### src/rtl/secded_pkg.sv
// SECDED (13,8)+spare codeword layout, error classes and encode/syndrome helpers
// shared by the scrubber and the array wrapper.
package secded_pkg;

    localparam int CW_W      = 14;
    localparam int DATA_W    = 8;
    localparam int SYN_W     = 4;
    localparam int SPARE_BIT = 13;

    // Hamming positions of the check bits and of data bits d0..d7.
    localparam logic [3:0][3:0] CHK_POS  = {4'd8, 4'd4, 4'd2, 4'd1};
    localparam logic [7:0][3:0] DATA_POS = {4'd12, 4'd11, 4'd10, 4'd9,
                                            4'd7, 4'd6, 4'd5, 4'd3};

    typedef enum logic [1:0] {
        CLEAN = 2'd0,
        CE    = 2'd1,
        UE    = 2'd2
    } err_class_e;

    typedef enum logic [2:0] {
        ST_IDLE = 3'd0,
        ST_RD   = 3'd1,
        ST_WAIT = 3'd2,
        ST_DEC  = 3'd3,
        ST_WR   = 3'd4,
        ST_NEXT = 3'd5
    } scrub_state_e;

    function automatic logic [SYN_W-1:0] secded_syndrome(input logic [CW_W-1:0] cw);
        logic [SYN_W-1:0] s;
        s = '0;
        for (int p = 1; p <= 12; p++) begin
            for (int k = 0; k < SYN_W; k++) begin
                if (p[k]) s[k] = s[k] ^ cw[p];
            end
        end
        return s;
    endfunction

    function automatic logic [CW_W-1:0] secded_encode(input logic [DATA_W-1:0] d);
        logic [CW_W-1:0]  cw;
        logic [SYN_W-1:0] s;
        cw = '0;
        for (int i = 0; i < DATA_W; i++) cw[DATA_POS[i]] = d[i];
        // With check bits still zero, the syndrome is exactly the check-bit vector.
        s = secded_syndrome(cw);
        for (int k = 0; k < SYN_W; k++) cw[CHK_POS[k]] = s[k];
        cw[0] = ^cw[12:1];
        return cw;
    endfunction

endpackage

### src/rtl/secded_decoder.sv
// Combinational SECDED decoder: classifies a stored codeword and forms the
// corrected codeword (spare bit forced to 0).
module secded_decoder
    import secded_pkg::*;
(
    input  logic [CW_W-1:0]  cw_i,
    output logic [SYN_W-1:0] syn_o,
    output err_class_e       class_o,
    output logic [CW_W-1:0]  corr_o
);

    logic [SYN_W-1:0] syn;
    logic             parity;

    always_comb begin
        syn     = secded_syndrome(cw_i);
        parity  = ^cw_i[12:0];
        class_o = CLEAN;
        corr_o  = cw_i;
        if (parity) begin
            if (syn == '0) begin
                class_o   = CE;
                corr_o[0] = ~cw_i[0];
            end else if (syn <= 4'd12) begin
                class_o     = CE;
                corr_o[syn] = ~cw_i[syn];
            end else begin
                class_o = UE;
            end
        end else if (syn != '0) begin
            class_o = UE;
        end
        corr_o[SPARE_BIT] = 1'b0;
        syn_o = syn;
    end

endmodule

### src/rtl/sram_scrubber.sv
// Background SECDED scrubber: walks the array, rewrites single-bit errors,
// logs uncorrectable ones.
module sram_scrubber #(
    parameter int ADDR_W   = 8,
    parameter int CW_W     = 14,
    parameter int INTERVAL = 1024,
    parameter int CNT_W    = 16
) (
    input  logic              clk,
    input  logic              rst,
    input  logic              scrub_en,
    output logic              scrub_req,
    input  logic              scrub_gnt,
    output logic              mem_en,
    output logic              mem_we,
    output logic [ADDR_W-1:0] mem_addr,
    output logic [CW_W-1:0]   mem_wdata,
    input  logic [CW_W-1:0]   mem_rdata,
    output logic [CNT_W-1:0]  ce_count,
    output logic [CNT_W-1:0]  ue_count,
    output logic [ADDR_W-1:0] ue_addr,
    output logic              sweep_done,
    output logic [2:0]        dbg_state,
    output logic [3:0]        dbg_syndrome
);
    import secded_pkg::*;

    localparam int              IVL_W    = $clog2(INTERVAL + 1);
    localparam logic [IVL_W-1:0] IVL_LOAD = IVL_W'(INTERVAL);

    scrub_state_e      state_q, state_d;
    logic [ADDR_W-1:0] addr_q, addr_d;
    logic [IVL_W-1:0]  ivl_q, ivl_d;
    logic [CW_W-1:0]   rdata_q, rdata_d;
    logic [CW_W-1:0]   wdata_q, wdata_d;
    logic [CNT_W-1:0]  ce_q, ce_d, ue_q, ue_d;
    logic [ADDR_W-1:0] ue_addr_q, ue_addr_d;
    logic [SYN_W-1:0]  syn_q, syn_d;
    logic              req_q, req_d, we_q, we_d, done_q, done_d;

    logic [SYN_W-1:0]  dec_syn;
    err_class_e        dec_class;
    logic [CW_W-1:0]   dec_corr;

    secded_decoder u_dec (
        .cw_i    (rdata_q),
        .syn_o   (dec_syn),
        .class_o (dec_class),
        .corr_o  (dec_corr)
    );

    // Handshake: scrub_req is held from RD/WR entry until the cycle scrub_gnt is
    // seen high with it; that cycle is the array access (mem_en). A grant while
    // scrub_req is low carries no meaning and is ignored.
    assign mem_en = scrub_req && scrub_gnt;

    always_comb begin
        state_d   = state_q;
        addr_d    = addr_q;
        ivl_d     = ivl_q;
        rdata_d   = rdata_q;
        wdata_d   = wdata_q;
        ce_d      = ce_q;
        ue_d      = ue_q;
        ue_addr_d = ue_addr_q;
        syn_d     = syn_q;
        done_d    = 1'b0;
        case (state_q)
            ST_IDLE: begin
                if (scrub_en) begin
                    if (ivl_q == '0) state_d = ST_RD;
                    else             ivl_d   = ivl_q - 1'b1;
                end
            end
            ST_RD:   if (mem_en) state_d = ST_WAIT;
            ST_WAIT: begin
                // Array output is valid here, one cycle after the granted read.
                rdata_d = mem_rdata;
                state_d = ST_DEC;
            end
            ST_DEC: begin
                syn_d   = dec_syn;
                state_d = ST_NEXT;
                if (dec_class == CE) begin
                    wdata_d = dec_corr;
                    ce_d    = (&ce_q) ? ce_q : ce_q + 1'b1;
                    state_d = ST_WR;
                end else if (dec_class == UE) begin
                    ue_d      = (&ue_q) ? ue_q : ue_q + 1'b1;
                    ue_addr_d = addr_q;
                end
            end
            ST_WR:   if (mem_en) state_d = ST_NEXT;
            ST_NEXT: begin
                addr_d  = addr_q + 1'b1;
                done_d  = &addr_q;
                ivl_d   = IVL_LOAD;
                state_d = ST_IDLE;
            end
            default: state_d = ST_IDLE;
        endcase
        req_d = (state_d == ST_RD) || (state_d == ST_WR);
        we_d  = (state_d == ST_WR);
    end

    always_ff @(posedge clk or posedge rst) begin
        if (rst) begin
            state_q   <= ST_IDLE;
            addr_q    <= '0;
            ivl_q     <= IVL_LOAD;
            rdata_q   <= '0;
            wdata_q   <= '0;
            ce_q      <= '0;
            ue_q      <= '0;
            ue_addr_q <= '0;
            syn_q     <= '0;
            req_q     <= 1'b0;
            we_q      <= 1'b0;
            done_q    <= 1'b0;
        end else begin
            state_q   <= state_d;
            addr_q    <= addr_d;
            ivl_q     <= ivl_d;
            rdata_q   <= rdata_d;
            wdata_q   <= wdata_d;
            ce_q      <= ce_d;
            ue_q      <= ue_d;
            ue_addr_q <= ue_addr_d;
            syn_q     <= syn_d;
            req_q     <= req_d;
            we_q      <= we_d;
            done_q    <= done_d;
        end
    end

    assign scrub_req    = req_q;
    assign mem_we       = we_q;
    assign mem_addr     = addr_q;
    assign mem_wdata    = wdata_q;
    assign ce_count     = ce_q;
    assign ue_count     = ue_q;
    assign ue_addr      = ue_addr_q;
    assign sweep_done   = done_q;
    assign dbg_state    = state_q;
    assign dbg_syndrome = syn_q;

endmodule

### config.mk
export PLATFORM = asap7
export DESIGN_NAME = sram_scrubber
export DESIGN_NICKNAME = d
export VERILOG_FILES = /design/src/rtl/secded_pkg.sv /design/src/rtl/secded_decoder.sv /design/src/rtl/sram_scrubber.sv
export SDC_FILE = /design/constraint.sdc
export NUM_CORES = 1
export LEC_CHECK = 0
export ABC_AREA = 1
export BUFFER_PORTS_ARGS = -buffer_cell BUFx2_ASAP7_75t_R
export CAP_MARGIN = 10
export CORE_ASPECT_RATIO = 0.9
export CORE_UTILIZATION = 45
export CORNER = WC
export DETAILED_ROUTE_END_ITERATION = 8
export GPL_TIMING_DRIVEN = 0
export PLACE_DENSITY = 0.65
export SETUP_SLACK_MARGIN = 15.0
export SLEW_MARGIN = 25
export SYNTH_ARGS = -nofsm -noshare
export SYNTH_HDL_FRONTEND = slang
export SYNTH_SLANG_ARGS = --single-unit
### constraint.sdc
# times in ps, capacitances in fF
create_clock -name clk -period 880 [get_ports clk]
set_input_delay 44 -clock clk [delete_from_list [all_inputs] [get_ports clk]]
set_output_delay 44 -clock clk [all_outputs]
set_load 2 [all_outputs]
==> qor.yml, run 1 <==
rsz0062_at_grt: "false"
setup_tns_ps: 0
cts_tree: "built"
clk_pin_slew_ps: 41
synth_seq_cells: 96
synth_top_area_frac: 0.4105
maxSlewViolCount: 0
whs_ps: 11.01
fmaxAchievable_ghz: 1.411
netlist_area_um2: 88.65
vias: 5992
vias_per_cell: 6.121
grt_max_degree: 27
arrival_ps: 777
core_um2: 195.0
cts.repair.resized: 0
skew_ps: 7.779
synth_cell_types: 30
initial_core_util: 0.4545
max_stage_delay_ps: 119
p_per_area_nw_per_um2: 5776
dieArea_um2: 257.2
dr_wl_m3_um: 784
grt_pass1_vias: 5686
dieHeight_um: 15.32
cp_cell_sequence: "BUFx6f > AND2x2 > OAI21x1 > NAND3x1 > AOI21x1 > NOR2x2 > NAND2x2 > AO21x2 > NOR2x2 > NAND2x2 > BUFx3 > AO21x1"
crit_buf_inv: 2
drtPass1Iterations: 4
die_w_um: 16.79
leakage_nw: 1137
wl_m2_um: 663
final_common_cell: "BUFx2"
clk_latency_ps: 97
h-tree-depth: 3
mostFrequentLayoutCells: "BUFx2, INVx1, DFFASRHQNx1, TIEHIx1, NAND2x1"
ys_warn_count: 1
cp_slowest_cell: "DFFASRHQNx1"
drive_above_1_share: 0.2804
cts.sinks: 96
hold_violations: 0
cpLargestDelayFamily: "simple AND/OR/NAND/NOR gates"
setup_violations: 0
holdCritPathClass: "in2reg"
yosys.area.top_type: "DFFASRHQNx1"
synth-main-ff-cell: "DFFASRHQNx1"
wl_per_cell_um: 1.654
max_cap_violations: 0
clock_path_buffers: 2
syn_inst: 650
fillers: 1051
drt_iter0_drc: 136
area_growth_pct: 20.31
worstSetupEndpointType: "flip-flop"
slew_headroom: 0.5124
dp_hpwl_um: 1233
critPathKind: "reg2reg"
drtAntennaViolNets: 0
n_antenna_cell: 0
track_usage: 0.08007
total_power_uw: 616.0
worstPathRequired_ps: 948
fin_crit_sh: 0.8056
vdd_drop_max_uv: 3174
cp_max_fo: 10
regArea_um2: 36.39
start_kind: "flip-flop"
worst_slew_pin_slew_ps: 156.0
grt_overflow_total: 0
synthArstFlopShare: 1.000
dr_wl_m4_um: 129
grt_pass1_wl_um: 2713
nets: 896
pin_count: 91
multi_input_area_um2: 45.02
rows: 49
outcome: "complete, no violations"
min_period_ps: 708.9
cts_buffers: 9
yosysSeqAreaShare: 0.4105
synth.area.top_cells: "DFFASRHQNx1, XOR2x2, NAND2x1"
routed_wl_um: 1619
port-buffer-count: 89
avgSynthCellArea_um2: 0.1364
drc_errors: 0
root_buffer: "BUFx4"
gp_congestion: 0.5654
==> layer usage <==
| metal | vias to the layer above | GRT usage | share of wire |
|---|---|---|---|
| M4 | 57 | 0.02455 | 0.080 |
| M6 | 0 | 0 | 0 |
| M3 | 270 | 0.1567 | 0.48 |
| M2 | 3300 | 0.1894 | 0.41 |
| M5 | 0 | 0.02147 | 0.025 |
| M1 | 2365 | - | - |
| M7 | - | 0 | 0 |
==> repair_timing <==
item | in CTS | in global routing
hold buffers | 30 | 0
hold endpoints to repair | 35 | 0
setup buffers | 0 | 0
==> where the power goes <==
part	switching, mW	internal (mW)
Combinational	0.271	0.164
Sequential	0.0189	0.111
Clock	0.0328	0.0175
==> through the flow <==
stage | instance area, um^2 | cells | util | worst slack, ps
2_1_floorplan | 92.80 | 745 | - | 237.5
3_3_place_gp | 102.1 | 932 | 0.5237 | 43.05
3_5_place_dp | 103.2 | 935 | 0.5289 | 177.5
4_1_cts | 106.7 | 979 | 0.5468 | 170.2
5_1_grt | 106.7 | 979 | 0.5468 | 146.0
6_report | 106.7 | 979 | 0.5468 | 171.1
==> synthesized netlist by cell type (2+ instances only) <==
library cell,n
BUFx2,15
NOR2x1,62
NOR3x1,17
INVx1,113
XNOR2x2,5
DFFASRHQNx1,96
OAI22x1,3
AOI21x1,15
BUFx6f,3
NAND3x1,18
OAI21x1,36
NAND2x1,83
XOR2x2,51
BUFx3,5
NAND2x2,4
AND4x1,2
INVx2,2
OR3x1,9
AND2x2,15
NOR2x2,4
AND3x1,19
OA21x2,3
AO21x1,63
==> area by class of cell <==
| type | instances | share of cell area |
|---|---|---|
| Sequential cell | 96 | 0.3412 |
| Multi-Input combinational cell | 413 | 0.4221 |
| Inverter | 115 | 0.04785 |
| Tap cell | 98 | 0.02679 |
| Buffer | 24 | 0.01955 |
| Tie cell | 97 | 0.03978 |
| Clock buffer | 11 | 0.009979 |
| Clock inverter | 3 | 0.002324 |
| Timing Repair Buffer | 122 | 0.09036 |
==> worst paths after layout <==
| kind | startpoint | slack [ps] | cells after the start | endpoint |
|---|---|---|---|---|
| max in group asynchronous | rst | 709 | 6 | ivl_q[10]$_DFFE_PP1P_ |
| min in group asynchronous | rst | 15 | 4 | ce_count[10]$_DFFE_PP0P_ |
| max reg2reg | rdata_q[1]$_DFFE_PP0P_ | 171 | 12 | ce_count[4]$_DFFE_PP0P_ |
| max | rdata_q[1]$_DFFE_PP0P_ | 171 | 12 | ce_count[4]$_DFFE_PP0P_ |
| min reg2reg | ivl_q[3]$_DFFE_PP0P_ | 85 | 1 | ivl_q[3]$_DFFE_PP0P_ |
| min | scrub_en | 11 | 4 | dbg_state[0]$_DFF_PP0_ |
==> logic make-up after synthesis <==
| kind of cell | synth area share |
|---|---|
| AOI/OAI and AO/OA | 0.1388 |
| xor gates and xnor gates | 0.1013 |
| buffers and inverters | 0.08059 |
| DFF | 0.4105 |
| other | 0.0009868 |
| and+or+nand+nor | 0.2678 |
==> tightest hold or removal path: stages <==
cell and delay, ps:
BUFx2 26, INVx1 11, OA21x2 28, NAND2x1 21
==> sequential cells by signal, indices dropped and copies added (netlist names) <==
signal        cells
rdata_q          14
mem_we            1
dbg_syndrome      4
scrub_req         1
ce_count         16
mem_wdata        13
ue_addr           8
mem_addr          8
dbg_state         3
ue_count         16
sweep_done        1
ivl_q            11
Note: power is estimated with default switching activity, not from simulation.
==> inputs of run 2 (changes only) <==
==> constraint.sdc (replaced) <==
# times in ps, capacitances in fF
create_clock -name clk -period 670 [get_ports clk]
set_input_delay 33.5 -clock clk [delete_from_list [all_inputs] [get_ports clk]]
set_output_delay 33.5 -clock clk [all_outputs]
set_load 2 [all_outputs]
==> run 2 against run 1 <==
  * Fmax rose by 12%
  * Die area did not move
  * Clock skew barely moved
  * Critical path depth rose by 1
  * Worst hold slack improved by 0.61 ps
==> qor.yml, run 2 (synthesized netlist as in run 1, its figures left out) <==
outcome: "complete, no violations"
vdd_drop_max_uv: 4361  # +37%
setup_ws_ps: 35.72  # -135.3 ps
drc_errors: 0  # unchanged
slew_headroom: 0.5109  # -0.001569
dieHeight_um: 15.32  # unchanged
nets: 908  # +1.3%
port-buffer-count: 89  # unchanged
worst_slew_pin_slew_ps: 156.5  # +0.5019 ps
total_power_uw: 823.4  # +34%
worstSetupEndpointType: "flip-flop"
rsz0062_at_grt: "false"
maxSlewViolCount: 0  # unchanged
p_sw_uw: 427.9  # +32%
cp_max_fo: 9  # -1
grt_overflow_total: 0  # unchanged
track_usage: 0.08062  # +0.0005460
area_growth_pct: 21.51
p_seq_frac: 0.206  # -0.005
wl_per_cell_um: 1.653  # about the same
h-tree-depth: 3  # unchanged
r2r-start: "ce_count[0]$_DFFE_PP0P_"
pin_count: 91  # unchanged
core_um2: 195.0  # unchanged
final_core_util: 0.5523  # +0.005457
rows: 49  # unchanged
comb_power_share: 0.714  # +0.006
p_int_uw: 394.3  # +35%
clk_pin_slew_ps: 43  # +2 ps
dieArea_um2: 257.2  # unchanged
grt_max_degree: 27  # unchanged
holdCritPathClass: "in2reg"
dpl-instance-area_um2: 103.2  # unchanged
final_common_cell: "BUFx2"
clk_latency_ps: 97  # about the same
routed_wl_um: 1638  # +1.2%
dp_hpwl_um: 1233  # unchanged
root_buffer: "BUFx4"
skew_ps: 7.752  # -0.02734 ps
drt_iter0_drc: 153  # +13%
n_antenna_cell: 0  # unchanged
setup_tns_ps: 0  # unchanged
worstPathRequired_ps: 738  # -210 ps
min_from: "mem_rdata[12]"
clkPwrFrac: 0.081  # about the same
vias: 6052  # +1.0%
max_cap_violations: 0  # unchanged
leakage_nw: 1160  # +2.0%
drtPass1Iterations: 3  # -1
drive_above_1_share: 0.2934  # +0.01303
p_per_area_nw_per_um2: 7644  # +32%
initial_core_util: 0.4545  # unchanged
setup_violations: 0  # unchanged
grt_pass1_wl_um: 2730  # +0.63%
cts_buffers: 9  # unchanged
grt_pass1_vias: 5715  # +0.51%
start_kind: "flip-flop"
startpoint: "ce_count[0]$_DFFE_PP0P_"
final_cells: 991  # +1.2%
die_w_um: 16.79  # unchanged
dp_cells: 935  # unchanged
critPathKind: "reg2reg"
fmaxAchievable_ghz: 1.577  # +12%
arrival_ps: 702  # -75 ps
hold_violations: 0  # unchanged
post-place-ws_ps: -32.53  # -210.0 ps
cts_tree: "built"
finalInstanceArea_um2: 107.7  # +1.0%
fin_crit_sh: 0.9467  # +0.1411
vias_per_cell: 6.107  # -0.22%
p_sw_frac: 0.5197  # -0.004775
mostFrequentLayoutCells: "BUFx2, INVx1, DFFASRHQNx1, TIEHIx1, NAND2x1"
gp_congestion: 0.5654  # unchanged
clock_path_buffers: 2  # unchanged
drtAntennaViolNets: 0  # unchanged
cts.sinks: 96  # unchanged
min_period_ps: 634.3  # -74.65 ps
whs_ps: 11.62  # +0.6086 ps
## run 2: per-layer routing
metal | up-vias | global-route usage | wire [um]
M7 | - | 0 | 0
M6 | 0 | 0 | 0
M5 | 0 | 0.02115 | 40
M4 | 52 | 0.02455 | 124
M3 | 257 | 0.1589 | 804
M2 | 3354 | 0.1898 | 669
M1 | 2389 | - | -
## run 2: repair_timing
action / in CTS / in global routing
resized for setup: 2 / 7
endpoints found under the setup margin: 51 / 20
pin swaps: 3 / 3
hold buffers: 31 / 1
endpoints found under the hold margin: 36 / 7
setup buffers: 6 / 4
## run 2: final cells by class
class	instances	area (um^2)
fillers	1051	87.32
multi-input cells	413	45.02
flip-flops and latches	96	36.39
repair buffers	134	10.56
inverters	115	5.147
tie cells	97	4.243
well taps	98	2.858
plain buffers	24	2.187
clock buffers	11	1.064
clock inverters	3	0.2479
## run 2: worst paths after layout
kind | to | slack [ps] | cells after the start
worst max-delay path | ce_count[4]$_DFFE_PP0P_ | 36 | 13
worst min-delay path | rdata_q[12]$_DFFE_PP0P_ | 12 | 4
worst max register to register | ce_count[4]$_DFFE_PP0P_ | 36 | 13
worst min register to register | ivl_q[3]$_DFFE_PP0P_ | 85 | 1
max in group asynchronous | ivl_q[10]$_DFFE_PP1P_ | 482 | 7
min in group asynchronous | ce_count[10]$_DFFE_PP0P_ | 30 | 5
## run 2: power groups by stage
| stage | registers, mW | clock network, mW | logic (mW) |
|---|---|---|---|
| 3_5_place_dp | 0.173 | 0 | 0.572 |
| 4_1_cts | 0.169 | 0.0678 | 0.582 |
| 3_3_place_gp | 0.173 | 0 | 0.565 |
| 2_1_floorplan | 0.169 | 0 | 0.505 |
| 5_1_grt | 0.172 | 0.0717 | 0.620 |
| 6_report | 0.169 | 0.0665 | 0.588 |
## run 2: critical path, cell delays in order (launching register included)
cell,delay (ps)
DFFASRHQNx1,116
NOR2x1,41
NAND2x1,34
NOR2x1,38
AND3x1,43
AND2x2,37
NAND2x1,25
NOR2x1,36
AND2x2,44
NAND2x1,64
NAND2x2,37
BUFx2,45
NOR2x1,18
AO21x1,26
